## src/rtl/algo_1r1w_refresh_sched_pkg.sv

```systemverilog
// Shared types and elaboration-time helpers for the 1R1W refresh scheduler
// and its round-robin bank/row pointer.
package algo_1r1w_refresh_pkg;

  typedef enum logic [1:0] {
    ST_INIT  = 2'd0,
    ST_IDLE  = 2'd1,
    ST_PEND  = 2'd2,
    ST_FORCE = 2'd3
  } state_t;

  localparam int DEF_REFFREQ  = 6;
  localparam int DEF_MAXDEFER = 2;

  // Deferral must end (forced or not) before the next obligation can be raised.
  function automatic bit refresh_params_ok(int numpbnk, int bitpbnk, int numrow, int bitrow,
                                           int reffreq, int maxdefer, int bitfreq);
    return (reffreq >= 4) && (maxdefer >= 1) && (maxdefer <= reffreq - 3) &&
           ((1 << bitfreq) >= reffreq) && ((1 << bitpbnk) >= numpbnk) &&
           ((1 << bitrow) >= numrow) && (numpbnk >= 1) && (numrow >= 1);
  endfunction

endpackage

```

## src/rtl/algo_1r1w_refresh_sched_if.sv

```systemverilog
// Core-side access and refresh-command bundle between the memory core and the
// refresh scheduler.
interface algo_1r1w_refresh_sched_if #(
  parameter int BITPBNK = 3,
  parameter int BITROW  = 8
);
  logic               refr_ena;
  logic               read;
  logic [BITPBNK-1:0] rd_bnk;
  logic               write;
  logic [BITPBNK-1:0] wr_bnk;
  logic               ready;
  logic               ref_vld;
  logic [BITPBNK-1:0] ref_bnk;
  logic [BITROW-1:0]  ref_row;
  logic               ref_err;

  modport master (
    output refr_ena, read, rd_bnk, write, wr_bnk,
    input  ready, ref_vld, ref_bnk, ref_row, ref_err
  );

  modport slave (
    input  refr_ena, read, rd_bnk, write, wr_bnk,
    output ready, ref_vld, ref_bnk, ref_row, ref_err
  );
endinterface

```

## src/rtl/algo_1r1w_refresh_sched_ptr.sv

```systemverilog
// Round-robin refresh target: walks every bank of a row before moving to the
// next row, wrapping both indices.
module algo_1r1w_refresh_ptr #(
  parameter int NUMPBNK = 8,
  parameter int BITPBNK = 3,
  parameter int NUMROW  = 256,
  parameter int BITROW  = 8
) (
  input  logic               clk,
  input  logic               rst,
  input  logic               advance,
  output logic [BITPBNK-1:0] bnk,
  output logic [BITROW-1:0]  row
);

  // NOTE: sequential state uses non-blocking assignments so every flop samples
  // pre-edge values regardless of process evaluation order.
  always_ff @(posedge clk or negedge rst) begin
    if (!rst) begin
      bnk <= '0;
      row <= '0;
    end else if (advance) begin
      if (bnk == BITPBNK'(NUMPBNK - 1)) begin
        bnk <= '0;
        row <= (row == BITROW'(NUMROW - 1)) ? '0 : row + 1'b1;
      end else begin
        bnk <= bnk + 1'b1;
      end
    end
  end

endmodule

```

## src/rtl/algo_1r1w_refresh_sched.sv

```systemverilog
// Refresh scheduler: raises an obligation every REFFREQ cycles, hides it in a
// bank untouched by the core, or stalls the core one cycle to force it.
module algo_1r1w_refresh_sched
  import algo_1r1w_refresh_pkg::*;
#(
  parameter int NUMPBNK  = 8,
  parameter int BITPBNK  = 3,
  parameter int NUMROW   = 256,
  parameter int BITROW   = 8,
  parameter int REFFREQ  = DEF_REFFREQ,
  parameter int MAXDEFER = DEF_MAXDEFER,
  parameter int BITFREQ  = 3
) (
  input logic                    clk,
  input logic                    rst,
  algo_1r1w_refresh_sched_if.slave bus
);

  if (!refresh_params_ok(NUMPBNK, BITPBNK, NUMROW, BITROW, REFFREQ, MAXDEFER, BITFREQ))
  begin : g_param_err
    $error("algo_1r1w_refresh_sched: illegal parameter combination");
  end

  state_t             state_q, state_d;
  logic [BITFREQ-1:0] timer_q;
  logic [BITFREQ-1:0] age_q, age_d;
  logic               err_q;
  logic               tick;
  logic               ready;
  logic               conflict;
  logic               ref_vld;
  logic               advance;

  assign tick  = bus.refr_ena && (timer_q == BITFREQ'(REFFREQ - 1));
  assign ready = (state_q == ST_IDLE) || (state_q == ST_PEND);

  // Requests made while stalled are illegal and never block a refresh.
  assign conflict = ready && ((bus.read  && (bus.rd_bnk == bus.ref_bnk)) ||
                              (bus.write && (bus.wr_bnk == bus.ref_bnk)));

  always_ff @(posedge clk or negedge rst) begin
    if (!rst) begin
      state_q <= ST_INIT;
      timer_q <= '0;
      age_q   <= '0;
      err_q   <= 1'b0;
    end else begin
      state_q <= state_d;
      age_q   <= age_d;
      if (!bus.refr_ena || tick) timer_q <= '0;
      else                       timer_q <= timer_q + 1'b1;
      if ((bus.read || bus.write) && !ready) err_q <= 1'b1;
    end
  end

  // NOTE: every output of this block gets a default first, so no path leaves a
  // signal unassigned and no latch is inferred.
  always_comb begin
    state_d = state_q;
    age_d   = age_q;
    ref_vld = 1'b0;
    advance = 1'b0;
    unique case (state_q)
      ST_INIT: state_d = ST_IDLE;
      ST_IDLE: begin
        if (tick) begin
          state_d = ST_PEND;
          age_d   = '0;
        end
      end
      ST_PEND: begin
        if (!bus.refr_ena) begin
          state_d = ST_IDLE;
        end else if (!conflict) begin
          ref_vld = 1'b1;
          advance = 1'b1;
          state_d = ST_IDLE;
        end else if (age_q == BITFREQ'(MAXDEFER - 1)) begin
          state_d = ST_FORCE;
        end else begin
          age_d = age_q + 1'b1;
        end
      end
      ST_FORCE: begin
        state_d = ST_IDLE;
        if (bus.refr_ena) begin
          ref_vld = 1'b1;
          advance = 1'b1;
        end
      end
      default: state_d = ST_INIT;
    endcase
  end

  algo_1r1w_refresh_ptr #(
    .NUMPBNK(NUMPBNK),
    .BITPBNK(BITPBNK),
    .NUMROW (NUMROW),
    .BITROW (BITROW)
  ) u_ptr (
    .clk    (clk),
    .rst    (rst),
    .advance(advance),
    .bnk    (bus.ref_bnk),
    .row    (bus.ref_row)
  );

  assign bus.ready   = ready;
  assign bus.ref_vld = ref_vld;
  assign bus.ref_err = err_q;

endmodule

```

## src/flat_wrapper.sv

```systemverilog
// flat-port wrapper written by rule: the top's interface ports become plain ports
module algo_1r1w_refresh_sched_flat import algo_1r1w_refresh_pkg::*;
#(
  parameter int NUMPBNK  = 8,
  parameter int BITPBNK  = 3,
  parameter int NUMROW   = 256,
  parameter int BITROW   = 8,
  parameter int REFFREQ  = DEF_REFFREQ,
  parameter int MAXDEFER = DEF_MAXDEFER,
  parameter int BITFREQ  = 3
)
  (clk, rst, bus_refr_ena, bus_read, bus_rd_bnk, bus_write, bus_wr_bnk, bus_ready, bus_ref_vld, bus_ref_bnk, bus_ref_row, bus_ref_err);
  algo_1r1w_refresh_sched_if #(.BITPBNK(BITPBNK), .BITROW(BITROW)) bus_i ();
  input logic clk;
  input logic rst;
  input wire logic [$bits(bus_i.refr_ena)-1:0] bus_refr_ena;
  input wire logic [$bits(bus_i.read)-1:0] bus_read;
  input wire logic [$bits(bus_i.rd_bnk)-1:0] bus_rd_bnk;
  input wire logic [$bits(bus_i.write)-1:0] bus_write;
  input wire logic [$bits(bus_i.wr_bnk)-1:0] bus_wr_bnk;
  output wire logic [$bits(bus_i.ready)-1:0] bus_ready;
  output wire logic [$bits(bus_i.ref_vld)-1:0] bus_ref_vld;
  output wire logic [$bits(bus_i.ref_bnk)-1:0] bus_ref_bnk;
  output wire logic [$bits(bus_i.ref_row)-1:0] bus_ref_row;
  output wire logic [$bits(bus_i.ref_err)-1:0] bus_ref_err;
  assign bus_i.refr_ena = bus_refr_ena;
  assign bus_i.read = bus_read;
  assign bus_i.rd_bnk = bus_rd_bnk;
  assign bus_i.write = bus_write;
  assign bus_i.wr_bnk = bus_wr_bnk;
  assign bus_ready = bus_i.ready;
  assign bus_ref_vld = bus_i.ref_vld;
  assign bus_ref_bnk = bus_i.ref_bnk;
  assign bus_ref_row = bus_i.ref_row;
  assign bus_ref_err = bus_i.ref_err;
  algo_1r1w_refresh_sched #(.NUMPBNK(NUMPBNK), .BITPBNK(BITPBNK), .NUMROW(NUMROW), .BITROW(BITROW), .REFFREQ(REFFREQ), .MAXDEFER(MAXDEFER), .BITFREQ(BITFREQ)) u_core (.clk(clk), .rst(rst), .bus(bus_i));
endmodule
```

## config.mk

```make
export PLATFORM = asap7
export DESIGN_NAME = algo_1r1w_refresh_sched_flat
export DESIGN_NICKNAME = d
export VERILOG_FILES = /design/src/rtl/algo_1r1w_refresh_sched_pkg.sv /design/src/rtl/algo_1r1w_refresh_sched_if.sv /design/src/rtl/algo_1r1w_refresh_sched_ptr.sv /design/src/rtl/algo_1r1w_refresh_sched.sv /design/src/flat_wrapper.sv
export SDC_FILE = /design/constraint.sdc
export NUM_CORES = 1
export LEC_CHECK = 0
export BUFFER_PORTS_ARGS = -buffer_cell BUFx4_ASAP7_75t_R
export CORE_ASPECT_RATIO = 0.9
export CORE_MARGIN = 3
export CORE_UTILIZATION = 36
export CORNER = BC
export CTS_CLUSTER_DIAMETER = 5
export CTS_CLUSTER_SIZE = 10
export DETAILED_ROUTE_END_ITERATION = 6
export GPL_TIMING_DRIVEN = 0
export PLACE_DENSITY_LB_ADDON = 0.08
export SKIP_CTS_REPAIR_TIMING = 1
export SLEW_MARGIN = 20
export SYNTH_ARGS = -nofsm -noshare
export SYNTH_HDL_FRONTEND = slang
export SYNTH_SLANG_ARGS = --single-unit
```

## constraint.sdc

```tcl
# times in ps, capacitances in fF
create_clock -name clk -period 220 [get_ports clk]
set_input_delay 33 -clock clk [delete_from_list [all_inputs] [get_ports clk]]
set_output_delay 33 -clock clk [all_outputs]
set_load 2 [all_outputs]
```

# After elaboration in Yosys (flattened, before gate mapping)
# Index checks and enable logic that the tools add are counted.
# word_totals
regBits	20
in_bits	11
output_inout_bits	14
# classes
add_sub_neg	4
eq_ne	14
mux	17
n_reduce_logical	17
# ops
operator	n
$mux W3	6
$add A3 B1 Y3 const B	3
$add A8 B1 Y8 const B	1
$eq A8 B8 Y1 const B	1
$mux W2	4
$mux W8	1
$eq A3 B3 Y1	2
$eq A3 B3 Y1 const B	2
$pmux W2 S3	1
$pmux W3 S2	1
$logic_and A1 B1 Y1	5
$reduce_and A5 Y1	1
$eq A2 B2 Y1 const B	2
$logic_or A1 B1 Y1	4
$ne A2 B1 Y1 const B	2
$ne A2 B2 Y1 const B	2
$ne A4 B4 Y1 const B	1
$reduce_and A2 Y1	2
$eq A3 B1 Y1 const B	1
$mux W1	3
$eq A2 B1 Y1 const B	1
$logic_not A1 Y1	2
$logic_not A2 Y1	1
$pmux W1 S2	1
2 further kinds	2

# Logic depth before layout (Yosys ltp)
# Gate-level depths: netlist of run 1.
# depth
word_depth	8
ltp_mapped	7

# Modules after synthesis
# A second synthesis of run 1 with hierarchy kept.
# hier_totals
hier_cells	107
area_unflattened_um2	15.936
# by_module_without_submodules
mod	instances	cells_each	area_each_um2	seq_area_each_um2
algo_1r1w_refresh_sched	1	59	8.325	3.412
algo_1r1w_refresh_ptr	1	48	7.611	4.170

# Least setup slack after synthesis of run 1
# Ideal clock, no wire load.
# synth_timing
kind	flip-flop to flip-flop
from	reg u_core.u_ptr.bnk[0]
to	reg u_core.u_ptr.row[6]
t_arrival_ps	194.0
slack_ps	10.7
path_stages_with_launch	7
n_path_buf	1
path_cell_list	DFFASRHQNx1 > XOR2x2 > AND5x1 > OR4x1 > BUFx6f > OR5x1 > XNOR2x1
# synth_via
elab_chain_len	8
# synth_lines
element	line_no	text
from (decl)	algo_1r1w_refresh_sched_ptr.sv:12	output logic [BITPBNK-1:0] bnk,
from (signal assigned)	algo_1r1w_refresh_sched_ptr.sv:27	bnk <= bnk + 1'b1;
$eq A3 B3 Y1 (on tied branches)	algo_1r1w_refresh_sched.sv:38, algo_1r1w_refresh_sched.sv:39	
$logic_and A1 B1 Y1 (on tied branches)	algo_1r1w_refresh_sched.sv:38, algo_1r1w_refresh_sched.sv:39	
$logic_or A1 B1 Y1	algo_1r1w_refresh_sched.sv:38	assign conflict = ready && ((bus.read && (bus.rd_bnk == bus.ref_bnk)) ||
$logic_and A1 B1 Y1	algo_1r1w_refresh_sched.sv:38	
$mux W1	algo_1r1w_refresh_sched.sv:74	end else if (!conflict) begin
$mux W1	algo_1r1w_refresh_sched.sv:72	if (!bus.refr_ena) begin
$pmux W1 S2	algo_1r1w_refresh_sched.sv:63	unique case (state_q)
$reduce_and A2 Y1 (no source line) *	--	
to (signal assigned)	algo_1r1w_refresh_sched_ptr.sv:25	row <= (row == BITROW'(NUMROW - 1)) ? '0 : row + 1'b1;
to (decl)	algo_1r1w_refresh_sched_ptr.sv:13	output logic [BITROW-1:0] row
# Every way passes the cells marked *; elsewhere a longest branch is shown, timed or not.
# A chain may end at the register's enable or synchronous reset.

# Final worst setup path of run 1
# layout_timing
from	reg u_core.u_ptr.bnk[0]
to	out bus_ref_vld
# layout_via
elab_chain_len	7
# layout_lines
element	line_no	text
$eq A3 B3 Y1 (on tied branches)	algo_1r1w_refresh_sched.sv:38, algo_1r1w_refresh_sched.sv:39	
$logic_and A1 B1 Y1 (on tied branches)	algo_1r1w_refresh_sched.sv:38, algo_1r1w_refresh_sched.sv:39	
$logic_or A1 B1 Y1 *	algo_1r1w_refresh_sched.sv:38	
$logic_and A1 B1 Y1 *	algo_1r1w_refresh_sched.sv:38	
$mux W1 *	algo_1r1w_refresh_sched.sv:74	
$mux W1 *	algo_1r1w_refresh_sched.sv:72	
$pmux W1 S2 *	algo_1r1w_refresh_sched.sv:63	
to (decl)	flat_wrapper.sv:22	output wire logic [$bits(bus_i.ref_vld)-1:0] bus_ref_vld;
# Marked as above.

==> results.txt, run 1 <==
YS warnings -> 1
Layout Cells excl Fill -> 216
Max-slew headroom -> 86.9%
Wire length per cell -> 1.54 um
Die width -> 13.2 um
Synth-to-Final Area Change -> 33.8%
Clock buffer depth -> 2
Initial Utilization -> 37.9%
Total wire length -> 333 um
Power Dens Cells -> 12,300 nW/um2
Req. time, crit path -> 187 ps
Commonest register cell after synthesis -> DFFASRHQNx1
Placer congestion estimate -> 0.479
Failing checks -> setup timing
Worst-skew pair later-pin latency -> 36 ps
Die ar. -> 165 um2
Max Freq -> 4170 MHz
Status -> finished with violations
Gate Count Post-Synth -> 115
Total GRT Usage -> 2.53%
RSZ-0062 raised after global routing -> true
Final hold vios -> 0
Worst Tran Pin Value -> 42.1 ps
Peak VDD IR -> 3300 uV
Commonest non-fill, non-tap cell in the layout -> BUFx4
Core Area -> 44.3 um2
CP arrival -> 207 ps
Nets -> 182
Synthesized cell area -> 16.8 um2
Seq cells post-synth -> 20
Yosys cell types -> 25
H-tree depth -> 1
Area after DPL -> 21.4 um2
Leakage -> 0.0129 uW
First-pass GRT wire length -> 528 um
CP Capture Type -> output port
Iter 0 DRT Violations -> 51
Via density -> 5.17
Yosys top cell area share -> 45.2%
M4 Usage GRT -> 2.74%
Post-Place Cells -> 204
Fin Hold WS -> 7.30 ps
DRT Pass-1 Iters -> 2
Final instance area -> 22.5 um2
Boundary pin count -> 25
Clk slew on worst S/H paths -> 30 ps
N_diodes -> 0
GR Util M3 -> 4.10%
Largest area contributor in the netlist -> DFFASRHQNx1
Share of layout cells above drive strength 1 -> 40.6%
Grt total ovfl -> 0
PnR worst setup slack -> -20.0 ps
Crit path time final -> 240 ps
Post-synthesis async set-or-reset flop share -> 100%
Tightest Hold Check Type -> input pin to asynchronous set/reset pin
Maxcap violations -> 0
Largest cells by area after synthesis -> DFFASRHQNx1 (45%), XNOR2x2 (6.7%), INVx1 (5.7%)
TritonCTS Buffers -> 3
CP Max Fanout -> 5
Largest net degree at the start of global routing -> 21
Final setup fails -> 3
Post-route ant nets -> 0
CTS tree -> done
Mapped Avg Cell Area -> 0.146 um2
Clk_skew -> 3.38 ps
CP Launch Type -> flip-flop
Root Buffer -> BUFx2
Vias in the first global route -> 1,036
Max-slew violation count -> 0
Port Buf Inserts -> 24
Detailed-route via count -> 1,117
Most Used Layer, Global Route -> M2
GR Util M2 -> 5.01%
Row count -> 23
Top library cells by usage in the layout, fill and taps aside -> BUFx4 (23), INVx1 (21), DFFASRHQNx1 (20), TIEHIx1 (20), AND2x2 (9)
Fin crit share -> 109%
CTS sink count -> 20
Post-route DRC violation count -> 0
Critical path class -> flip-flop to output port
Die height -> 12.5 um
Register area share after synthesis -> 45.2%
HPWL after detailed placement -> 269 um
-- worst paths after layout --
path / startpoint / end / slack (ps) / depth (start not counted)
setup / recovery: u_core.u_ptr.bnk[0]$_DFFE_PN0P_ / bus_ref_vld / -20 / 6
hold / removal: rst / u_core.u_ptr.row[4]$_DFFE_PN0P_ / 7 / 2
setup reg to reg: u_core.u_ptr.bnk[1]$_DFFE_PN0P_ / u_core.u_ptr.row[6]$_DFFE_PN0P_ / -5 / 8
hold reg to reg: u_core.bus.ref_err$_DFFE_PN0P_ / u_core.bus.ref_err$_DFFE_PN0P_ / 38 / 1
max in group asynchronous: rst / u_core.age_q[1]$_DFFE_PN0P_ / 196 / 2
min in group clk: bus_refr_ena / u_core.timer_q[2]$_DFF_PN0_ / 14 / 2
-- sequential cells by signal, indices dropped and copies added (netlist names) --
register / flops
u_core.timer_q: 3
u_core.u_ptr.bnk: 3
u_core.state_q: 2
u_core.u_ptr.row: 8
u_core.age_q: 3
u_core.bus.ref_err: 1
-- routing by layer --
layer | up-vias | routed length (um)
M7 | - | 0
M6 | 0 | 0
M5 | 0 | 11
M4 | 16 | 55
M3 | 46 | 136
M2 | 598 | 130
M1 | 457 | -
-- cell families after synthesis --
kind of cell / synth area share (%)
xor+xnor: 15.6
compound gates: 9.47
flops: 45.2
simple gates: 21.1
other cells: 0.261
buf+inv: 8.34
-- cells in the mapped netlist, types with 3 or more instances --
master       instances
AND3x1               4
OA21x2               5
AO21x1               3
XNOR2x1              3
OAI21x1              4
OR3x1                8
AND2x2               9
XOR2x2               5
XNOR2x2              7
DFFASRHQNx1         20
INVx1               22
OR4x1                4
AND5x1               4
-- metrics by stage --
stage	util [%]	worst slack, ps	total power, uW	setup TNS, ps
3_3_place_gp	48.4	2.32	205	0
2_1_floorplan	-	10.7	179	0
6_report	50.7	-20.0	277	-24.7
3_5_place_dp	48.4	1.32	206	0
5_1_grt	50.7	-28.1	287	-63.4
4_1_cts	49.0	-40.0	274	-42.8
-- worst max-delay path, stage by stage (launching register included) --
cell and delay [ps]:
DFFASRHQNx1 58, XOR2x2 32, AND5x1 28, OR4x1 19, BUFx6f 17, INVx3 5, BUFx6f 11
-- report_power, final --
part           switching, uW  internal (uW)  leakage [uW]  total [uW]
registers               9.07            114       0.00232         123
logic                   35.4           48.5        0.0104        84.0
clock network           48.6           21.3      0.000179        69.9
total                   93.2            184        0.0129         277
-- area by class of cell --
type / instances / area, um2
multi-input cells: 68 / 7.76
clock buffers: 3 / 0.219
flip-flops and latches: 20 / 7.58
tie cells: 20 / 0.875
plain buffers: 4 / 0.437
fillers: 236 / 21.8
repair buffers: 32 / 3.18
well taps: 46 / 1.34
inverters: 22 / 0.991
clock inverters: 1 / 0.0729
Power figures use the tool's default switching activity.
==> run 2, diff against run 1 <==
--- a/config.mk
+++ b/config.mk
@@ -8,15 +8,16 @@
 export BUFFER_PORTS_ARGS = -buffer_cell BUFx4_ASAP7_75t_R
 export CORE_ASPECT_RATIO = 0.9
 export CORE_MARGIN = 3
-export CORE_UTILIZATION = 36
+export CORE_UTILIZATION = 45
 export CORNER = BC
 export CTS_CLUSTER_DIAMETER = 5
 export CTS_CLUSTER_SIZE = 10
 export DETAILED_ROUTE_END_ITERATION = 6
 export GPL_TIMING_DRIVEN = 0
 export PLACE_DENSITY_LB_ADDON = 0.08
-export SKIP_CTS_REPAIR_TIMING = 1
 export SLEW_MARGIN = 20
 export SYNTH_ARGS = -nofsm -noshare
 export SYNTH_HDL_FRONTEND = slang
+export SYNTH_HIERARCHICAL = 1
+export SYNTH_MINIMUM_KEEP_SIZE = 0
 export SYNTH_SLANG_ARGS = --single-unit
==> run 2 against run 1 <==
Synthesized cell count is 7.0% lower; global-route usage is 0.33 points higher; sequential share of layout area rose by 0.18 points; clock power increased by 17%; cell count is 4.2% lower; hold slack improved by 3.0 ps; die area is 13% lower; via count is 0.90% higher; critical path depth is 5 higher; the run still ends with setup timing unresolved; sequential power decreased by 11%; critical endpoint is now u_core/u_ptr/row[7]$_DFFE_PN0P_; maximum frequency is 7.4% lower; utilization grew 16 points.
==> results.txt, run 2 <==
Crit path buf inv count -> 3
Worst reg2reg setup slack -> -39 ps
Root Buffer -> BUFx2
Clk_skew -> 3.08 ps
Delay-heaviest family, CP -> simple AND/OR/NAND/NOR gates
Nets -> 179
Mapped Avg Cell Area -> 0.149 um2
CP Max Fanout -> 6
Die height -> 11.6 um
Grt total ovfl -> 0
CTS tree -> done
Row count -> 20
Boundary pin count -> 25
Initial Utilization -> 47.5%
Synthesized cell area -> 15.9 um2
Wire length per cell -> 1.56 um
Max-slew violation count -> 0
Status -> finished with violations
Largest register FFs -> 8
Share of layout cells above drive strength 1 -> 47.9%
TritonCTS Buffers -> 3
Final hold vios -> 0
Commonest non-fill, non-tap cell in the layout -> BUFx4
Synth-to-Final Area Change -> 40.2%
Final setup fails -> 10
Layout Cells excl Fill -> 207
Sw Ratio -> 29.7%
Setup_tns -> -310 ps
Tightest Hold Check Type -> input pin to asynchronous set/reset pin
CTS sink count -> 20
Failing checks -> setup timing
CP arrival -> 281 ps
Maxcap violations -> 0
Top-count cell post-synth -> INVx1
Post-route DRC violation count -> 0
Gate power share -> 24.7%
Largest cells by area after synthesis -> DFFASRHQNx1 (48%), XNOR2x2 (11%), INVx1 (5.8%)
YS warnings -> 34
Placer congestion estimate -> 0.473
Seq cells post-synth -> 20
Most used cell, CP -> INVx2
Slowest cell on the critical path -> DFFASRHQNx1
Worst Tran Pin Value -> 39.0 ps
Fin Hold WS -> 10.3 ps
Total GRT Usage -> 2.86%
Cell count along the critical path -> 11
Via density -> 5.44
PnR worst setup slack -> -39.2 ps
N_diodes -> 0
Top post-synthesis cells by count -> INVx1 (21), DFFASRHQNx1 (20), XNOR2x2 (11)
Leakage -> 0.0147 uW
Largest net degree at the start of global routing -> 21
Commonest register cell after synthesis -> DFFASRHQNx1
Clock buffer depth -> 2
Yosys top cell area share -> 47.6%
Worst Setup EP -> u_core/u_ptr/row[7]$_DFFE_PN0P_
Power Dens Cells -> 11,300 nW/um2
Total wire length -> 323 um
Critical path's largest stage delay -> 50 ps
Yosys cell types -> 25
Critical path class -> flip-flop to flip-flop
Peak VDD IR -> 3730 uV
Most flops, register -> u_core/u_ptr/row
Register area share after synthesis -> 47.6%
Iter 0 DRT Violations -> 18
Switching Power -> 75.1 uW
Crit path time final -> 259 ps
RR Startpoint -> u_core/u_ptr/bnk[0]$_DFFE_PN0P_
Vias in the first global route -> 1,133
Detailed-route via count -> 1,127
Die ar. -> 143 um2
CP Launch Type -> flip-flop
Crit path from -> u_core/u_ptr/bnk[0]$_DFFE_PN0P_
Clock power share -> 32.4%
Seq pwr share -> 42.9%
RSZ-0062 raised after global routing -> true
Req. time, crit path -> 241 ps
Clk slew on worst S/H paths -> 26 ps
Core Area -> 33.5 um2
Final instance area -> 22.3 um2
Internal Power -> 178 uW
DRT Pass-1 Iters -> 2
CP Capture Type -> flip-flop
Max-slew headroom -> 87.8%
Area after DPL -> 20.6 um2
H-tree depth -> 1
Fin crit share -> 118%
Post-route ant nets -> 0
Top library cells by usage in the layout, fill and taps aside -> BUFx4 (23), DFFASRHQNx1 (20), TIEHIx1 (20)
Port Buf Inserts -> 24
Reg2reg end -> u_core/u_ptr/row[7]$_DFFE_PN0P_
Worst-skew pair later-pin latency -> 35 ps
Gate Count Post-Synth -> 107
Max Freq -> 3860 MHz
CP cell instances -> INVx2, XNOR2x2, AND4x1, OR2x6, NAND2x2, AND3x4, INVx2, OR5x1, BUFx3, OR3x1, XNOR2x1
Largest area contributor in the netlist -> DFFASRHQNx1
Die width -> 12.3 um
Post-synthesis async set-or-reset flop share -> 100%
R2R cell count -> 11
HPWL after detailed placement -> 255 um
Post-Place Cells -> 189
First-pass GRT wire length -> 526 um
run 2: worst min-delay path by stage:
stage,depth (start not counted),endpoint,start,slack (ps)
after floorplan,0,u_core/age_q[0]$_DFFE_PN0P_,rst,16
after global placement,1,u_core/bus.ref_err$_DFFE_PN0P_,u_core/bus.ref_err$_DFFE_PN0P_,37
after detailed placement,1,u_core/bus.ref_err$_DFFE_PN0P_,u_core/bus.ref_err$_DFFE_PN0P_,37
after CTS,2,u_core/age_q[1]$_DFFE_PN0P_,rst,11
after global routing,2,u_core/age_q[2]$_DFFE_PN0P_,rst,10
final,2,u_core/age_q[1]$_DFFE_PN0P_,rst,10
run 2: through the flow:
stage / setup WS [ps] / util [%] / power, uW
3_3_place_gp: -53.5 / 61.5 / 167
4_1_cts: -37.6 / 65.8 / 253
2_1_floorplan: -47.9 / - / 150
5_1_grt: -49.0 / 66.6 / 261
3_5_place_dp: -53.9 / 61.5 / 168
6_report: -39.2 / 66.6 / 253
run 2: cell families (layout without fill, tap and decap cells):
| group | Yosys count | in the layout | synth area share [%] |
|---|---|---|---|
| AOI/OAI and AO/OA | 15 | 15 | 10.6 |
| other | 2 | 20 | 0.549 |
| DFF | 20 | 20 | 47.6 |
| and+or+nand+nor | 33 | 33 | 19.6 |
| xor gates and xnor gates | 15 | 15 | 15.4 |
| buffers and inverters | 22 | 64 | 6.31 |
run 2: worst reg2reg max path, stage by stage, from the launching register on:
cell and delay (ps):
DFFASRHQNx1 50, INVx2 15, XNOR2x2 27, AND4x1 14, OR2x6 21, NAND2x2 8
AND3x4 22, INVx2 6, OR5x1 27, BUFx3 18, OR3x1 27, XNOR2x1 11
run 2: layer usage:
layer / track usage [%] / wire length, um / vias up
M1: - / - / 437
M2: 5.06 / 106 / 624
M3: 5.36 / 148 / 50
M4: 2.23 / 47 / 16
M5: 1.50 / 20 / 0
M6: 0 / 0 / 0
M7: 0 / 0 / -
run 2: area by class of cell:
class,count,area (um2)
plain buffers,1,0.0875
clock buffers,4,0.394
fillers,183,11.2
inverters,21,0.977
multi-input cells,63,7.49
flip-flops and latches,20,7.58
well taps,40,1.17
tie cells,20,0.875
repair buffers,38,3.76
run 2: power by group through the flow:
stage / Sequential [uW] / Clock (uW) / Combinational, uW
after floorplan: 112 / 0 / 38.0
after global placement: 113 / 0 / 54.6
after detailed placement: 113 / 0 / 55.3
after CTS: 109 / 82.1 / 62.3
after global routing: 109 / 85.7 / 65.8
final: 109 / 82.0 / 62.6
run 2: timing repair:
item | CTS | global route
gates resized for setup | 5 | 0
hold buffers | 1 | 0
endpoints found under the setup margin | 10 | 11
setup buffers | 10 | 3
pin swaps | 7 | 3
hold endpoints to repair | 3 | 0
==> run 3, diff against run 2 <==
--- a/config.mk
+++ b/config.mk
@@ -8,7 +8,7 @@
 export BUFFER_PORTS_ARGS = -buffer_cell BUFx4_ASAP7_75t_R
 export CORE_ASPECT_RATIO = 0.9
 export CORE_MARGIN = 3
-export CORE_UTILIZATION = 45
+export CORE_UTILIZATION = 54
 export CORNER = BC
 export CTS_CLUSTER_DIAMETER = 5
 export CTS_CLUSTER_SIZE = 10
==> run 3 against run 2 <==
The flow still finishes with violations (setup timing); hold slack worse by 9.9 ps; critical path type unchanged; maximum frequency is 1.6% lower; setup slack worse by 4.1 ps; count of clock-buffer cells in the layout stayed put; global-route usage is 0.21 points higher; non-clock buffer count is 2 lower; first-iteration DRC count is 11% higher; clock skew hardly changed; sequential power hardly changed; largest cell class unchanged; utilization is 13 points higher; sequential share of layout area is 0.49 points higher; cell area is 1.4% lower.
==> results.txt, run 3 (synthesis results as in run 2) <==
Critical path's largest stage delay -> 50 ps
Power Dens Cells -> 11,400 nW/um2
Wire length per cell -> 1.64 um
Most used cell, CP -> INVx2
Row count -> 18
Fin util -> 79.9%
PnR worst setup slack -> -43.3 ps
Crit path time final -> 263 ps
Top library cells by usage in the layout, fill and taps aside -> BUFx4 (24), DFFASRHQNx1 (20), TIEHIx1 (20)
Tightest Hold Check Type -> input pin to asynchronous set/reset pin
Max Freq -> 3800 MHz
CP cell instances -> INVx2, XNOR2x2, AND4x1, OR2x6, NAND2x2, AND3x4, INVx2, OR5x1, BUFx3, OR3x1, XNOR2x1
CP Max Fanout -> 5
CP Capture Type -> flip-flop
Nets -> 177
CP Launch Type -> flip-flop
Vias in the first global route -> 1,035
CTS tree -> done
Die ar. -> 131 um2
HPWL after detailed placement -> 264 um
Grt total ovfl -> 0
Iter 0 DRT Violations -> 20
Final setup fails -> 11
Leakage -> 0.0144 uW
Hold-fix buffers, CTS -> 0
Worst Tran Pin Value -> 40.6 ps
Port Buf Inserts -> 24
Max-slew headroom -> 87.3%
RSZ-0062 raised after global routing -> true
Most flops, register -> u_core/u_ptr/row
Clk_skew -> 3.11 ps
Total GRT Usage -> 3.07%
Max-slew violation count -> 0
H-tree depth -> 1
Final hold vios -> 0
First-pass GRT wire length -> 512 um
Largest register FFs -> 8
Largest net degree at the start of global routing -> 21
Crit path from -> u_core/u_ptr/bnk[0]$_DFFE_PN0P_
Worst-skew pair later-pin latency -> 34 ps
Delay-heaviest family, CP -> simple AND/OR/NAND/NOR gates
Clock buffer depth -> 2
CTS sink count -> 20
Critical path class -> flip-flop to flip-flop
Clk slew on worst S/H paths -> 25 ps
CP arrival -> 284 ps
Maxcap violations -> 0
Initial Utilization -> 57.8%
Total wire length -> 330 um
Peak VDD IR -> 8390 uV
Register Area -> 7.58 um2
Fin Hold WS -> 0.423 ps
Root Buffer -> BUFx2
Post-route DRC violation count -> 0
Die height -> 11.2 um
Multi-input logic area -> 7.49 um2
Layout fillers -> 138
Synth-to-Final Area Change -> 38.2%
DRT Pass-1 Iters -> 2
Share of layout cells above drive strength 1 -> 47.3%
Commonest non-fill, non-tap cell in the layout -> BUFx4
Slowest cell on the critical path -> DFFASRHQNx1
Die width -> 11.7 um
TritonCTS Buffers -> 3
N_diodes -> 0
Overall power consumption -> 250 uW
Post-route ant nets -> 0
Status -> finished with violations
Detailed-route via count -> 1,110
Failing checks -> setup timing
Via density -> 5.52
Boundary pin count -> 25
Crit path buf inv count -> 3
Core Area -> 27.6 um2
Placer congestion estimate -> 0.477
Req. time, crit path -> 241 ps
Fin crit share -> 120%
RR Startpoint -> u_core/u_ptr/bnk[0]$_DFFE_PN0P_
Worst reg2reg setup slack -> -43 ps
[run 3: cell types whose count changed in the layout (fill, tap and decap cells not counted), sizes merged]
cell | previous run | this run
BUF | 43 | 41
[run 3: metal layers]
layer / vias up / wire length [um] / track usage, %
M2: 606 / 102 / 5.29
M1: 434 / - / -
M5: 0 / 12 / 1.08
M6: 0 / 0 / 0
M7: - / 0 / 0
M3: 62 / 153 / 5.86
M4: 8 / 61 / 2.94
[run 3: cell type report]
cell class	instances	share of cell area [%]
plain buffers	1	0.397
tie cells	20	3.97
inverters	21	4.44
multi-input cells	63	34.0
clock buffers	4	1.79
well taps	36	4.77
repair buffers	36	16.2
flip-flops and latches	20	34.4
[run 3: worst register-to-register path, stage by stage (launching register included)]
cell	delay, ps
DFFASRHQNx1	50
INVx2	15
XNOR2x2	27
AND4x1	15
OR2x6	20
NAND2x2	8
AND3x4	21
INVx2	5
OR5x1	32
BUFx3	18
OR3x1	27
XNOR2x1	10
[run 3: through the flow]
step                setup TNS [ps]  worst slack, ps  area (um2)  cells
floorplan                     -265            -47.9        17.0    125
CTS                           -336            -40.6        21.8    198
global placement              -296            -51.5        20.5    185
detailed placement            -316            -53.8        20.5    185
finish                        -364            -43.3        22.0    201
global route                  -438            -49.4        22.0    201
[run 3: power breakdown]
group | internal [uW] | leakage (uW) | switching, uW
logic | 34.4 | 0.0118 | 25.5
registers | 103 | 0.00226 | 6.34
clock network | 39.0 | 0.000283 | 41.8
total | 177 | 0.0144 | 73.6
[run 3: worst paths after layout]
| path | cells past startpoint | end |
|---|---|---|
| max in group asynchronous | 1 | u_core/state_q[0]$_DFFE_PN0P_ |
| min in group clk | 3 | u_core/bus.ref_err$_DFFE_PN0P_ |
| worst min-delay path | 1 | u_core/timer_q[2]$_DFF_PN0_ |
| worst min register to register | 1 | u_core/bus.ref_err$_DFFE_PN0P_ |
| worst max register to register | 11 | u_core/u_ptr/row[7]$_DFFE_PN0P_ |
| worst max-delay path | 11 | u_core/u_ptr/row[7]$_DFFE_PN0P_ |
[run 3: repair_timing]
item                       CTS  global route
resized for setup            1             0
setup endpoints to repair   10            11
setup buffers                9             3
pin swaps                    5             5
cloned                       0             0
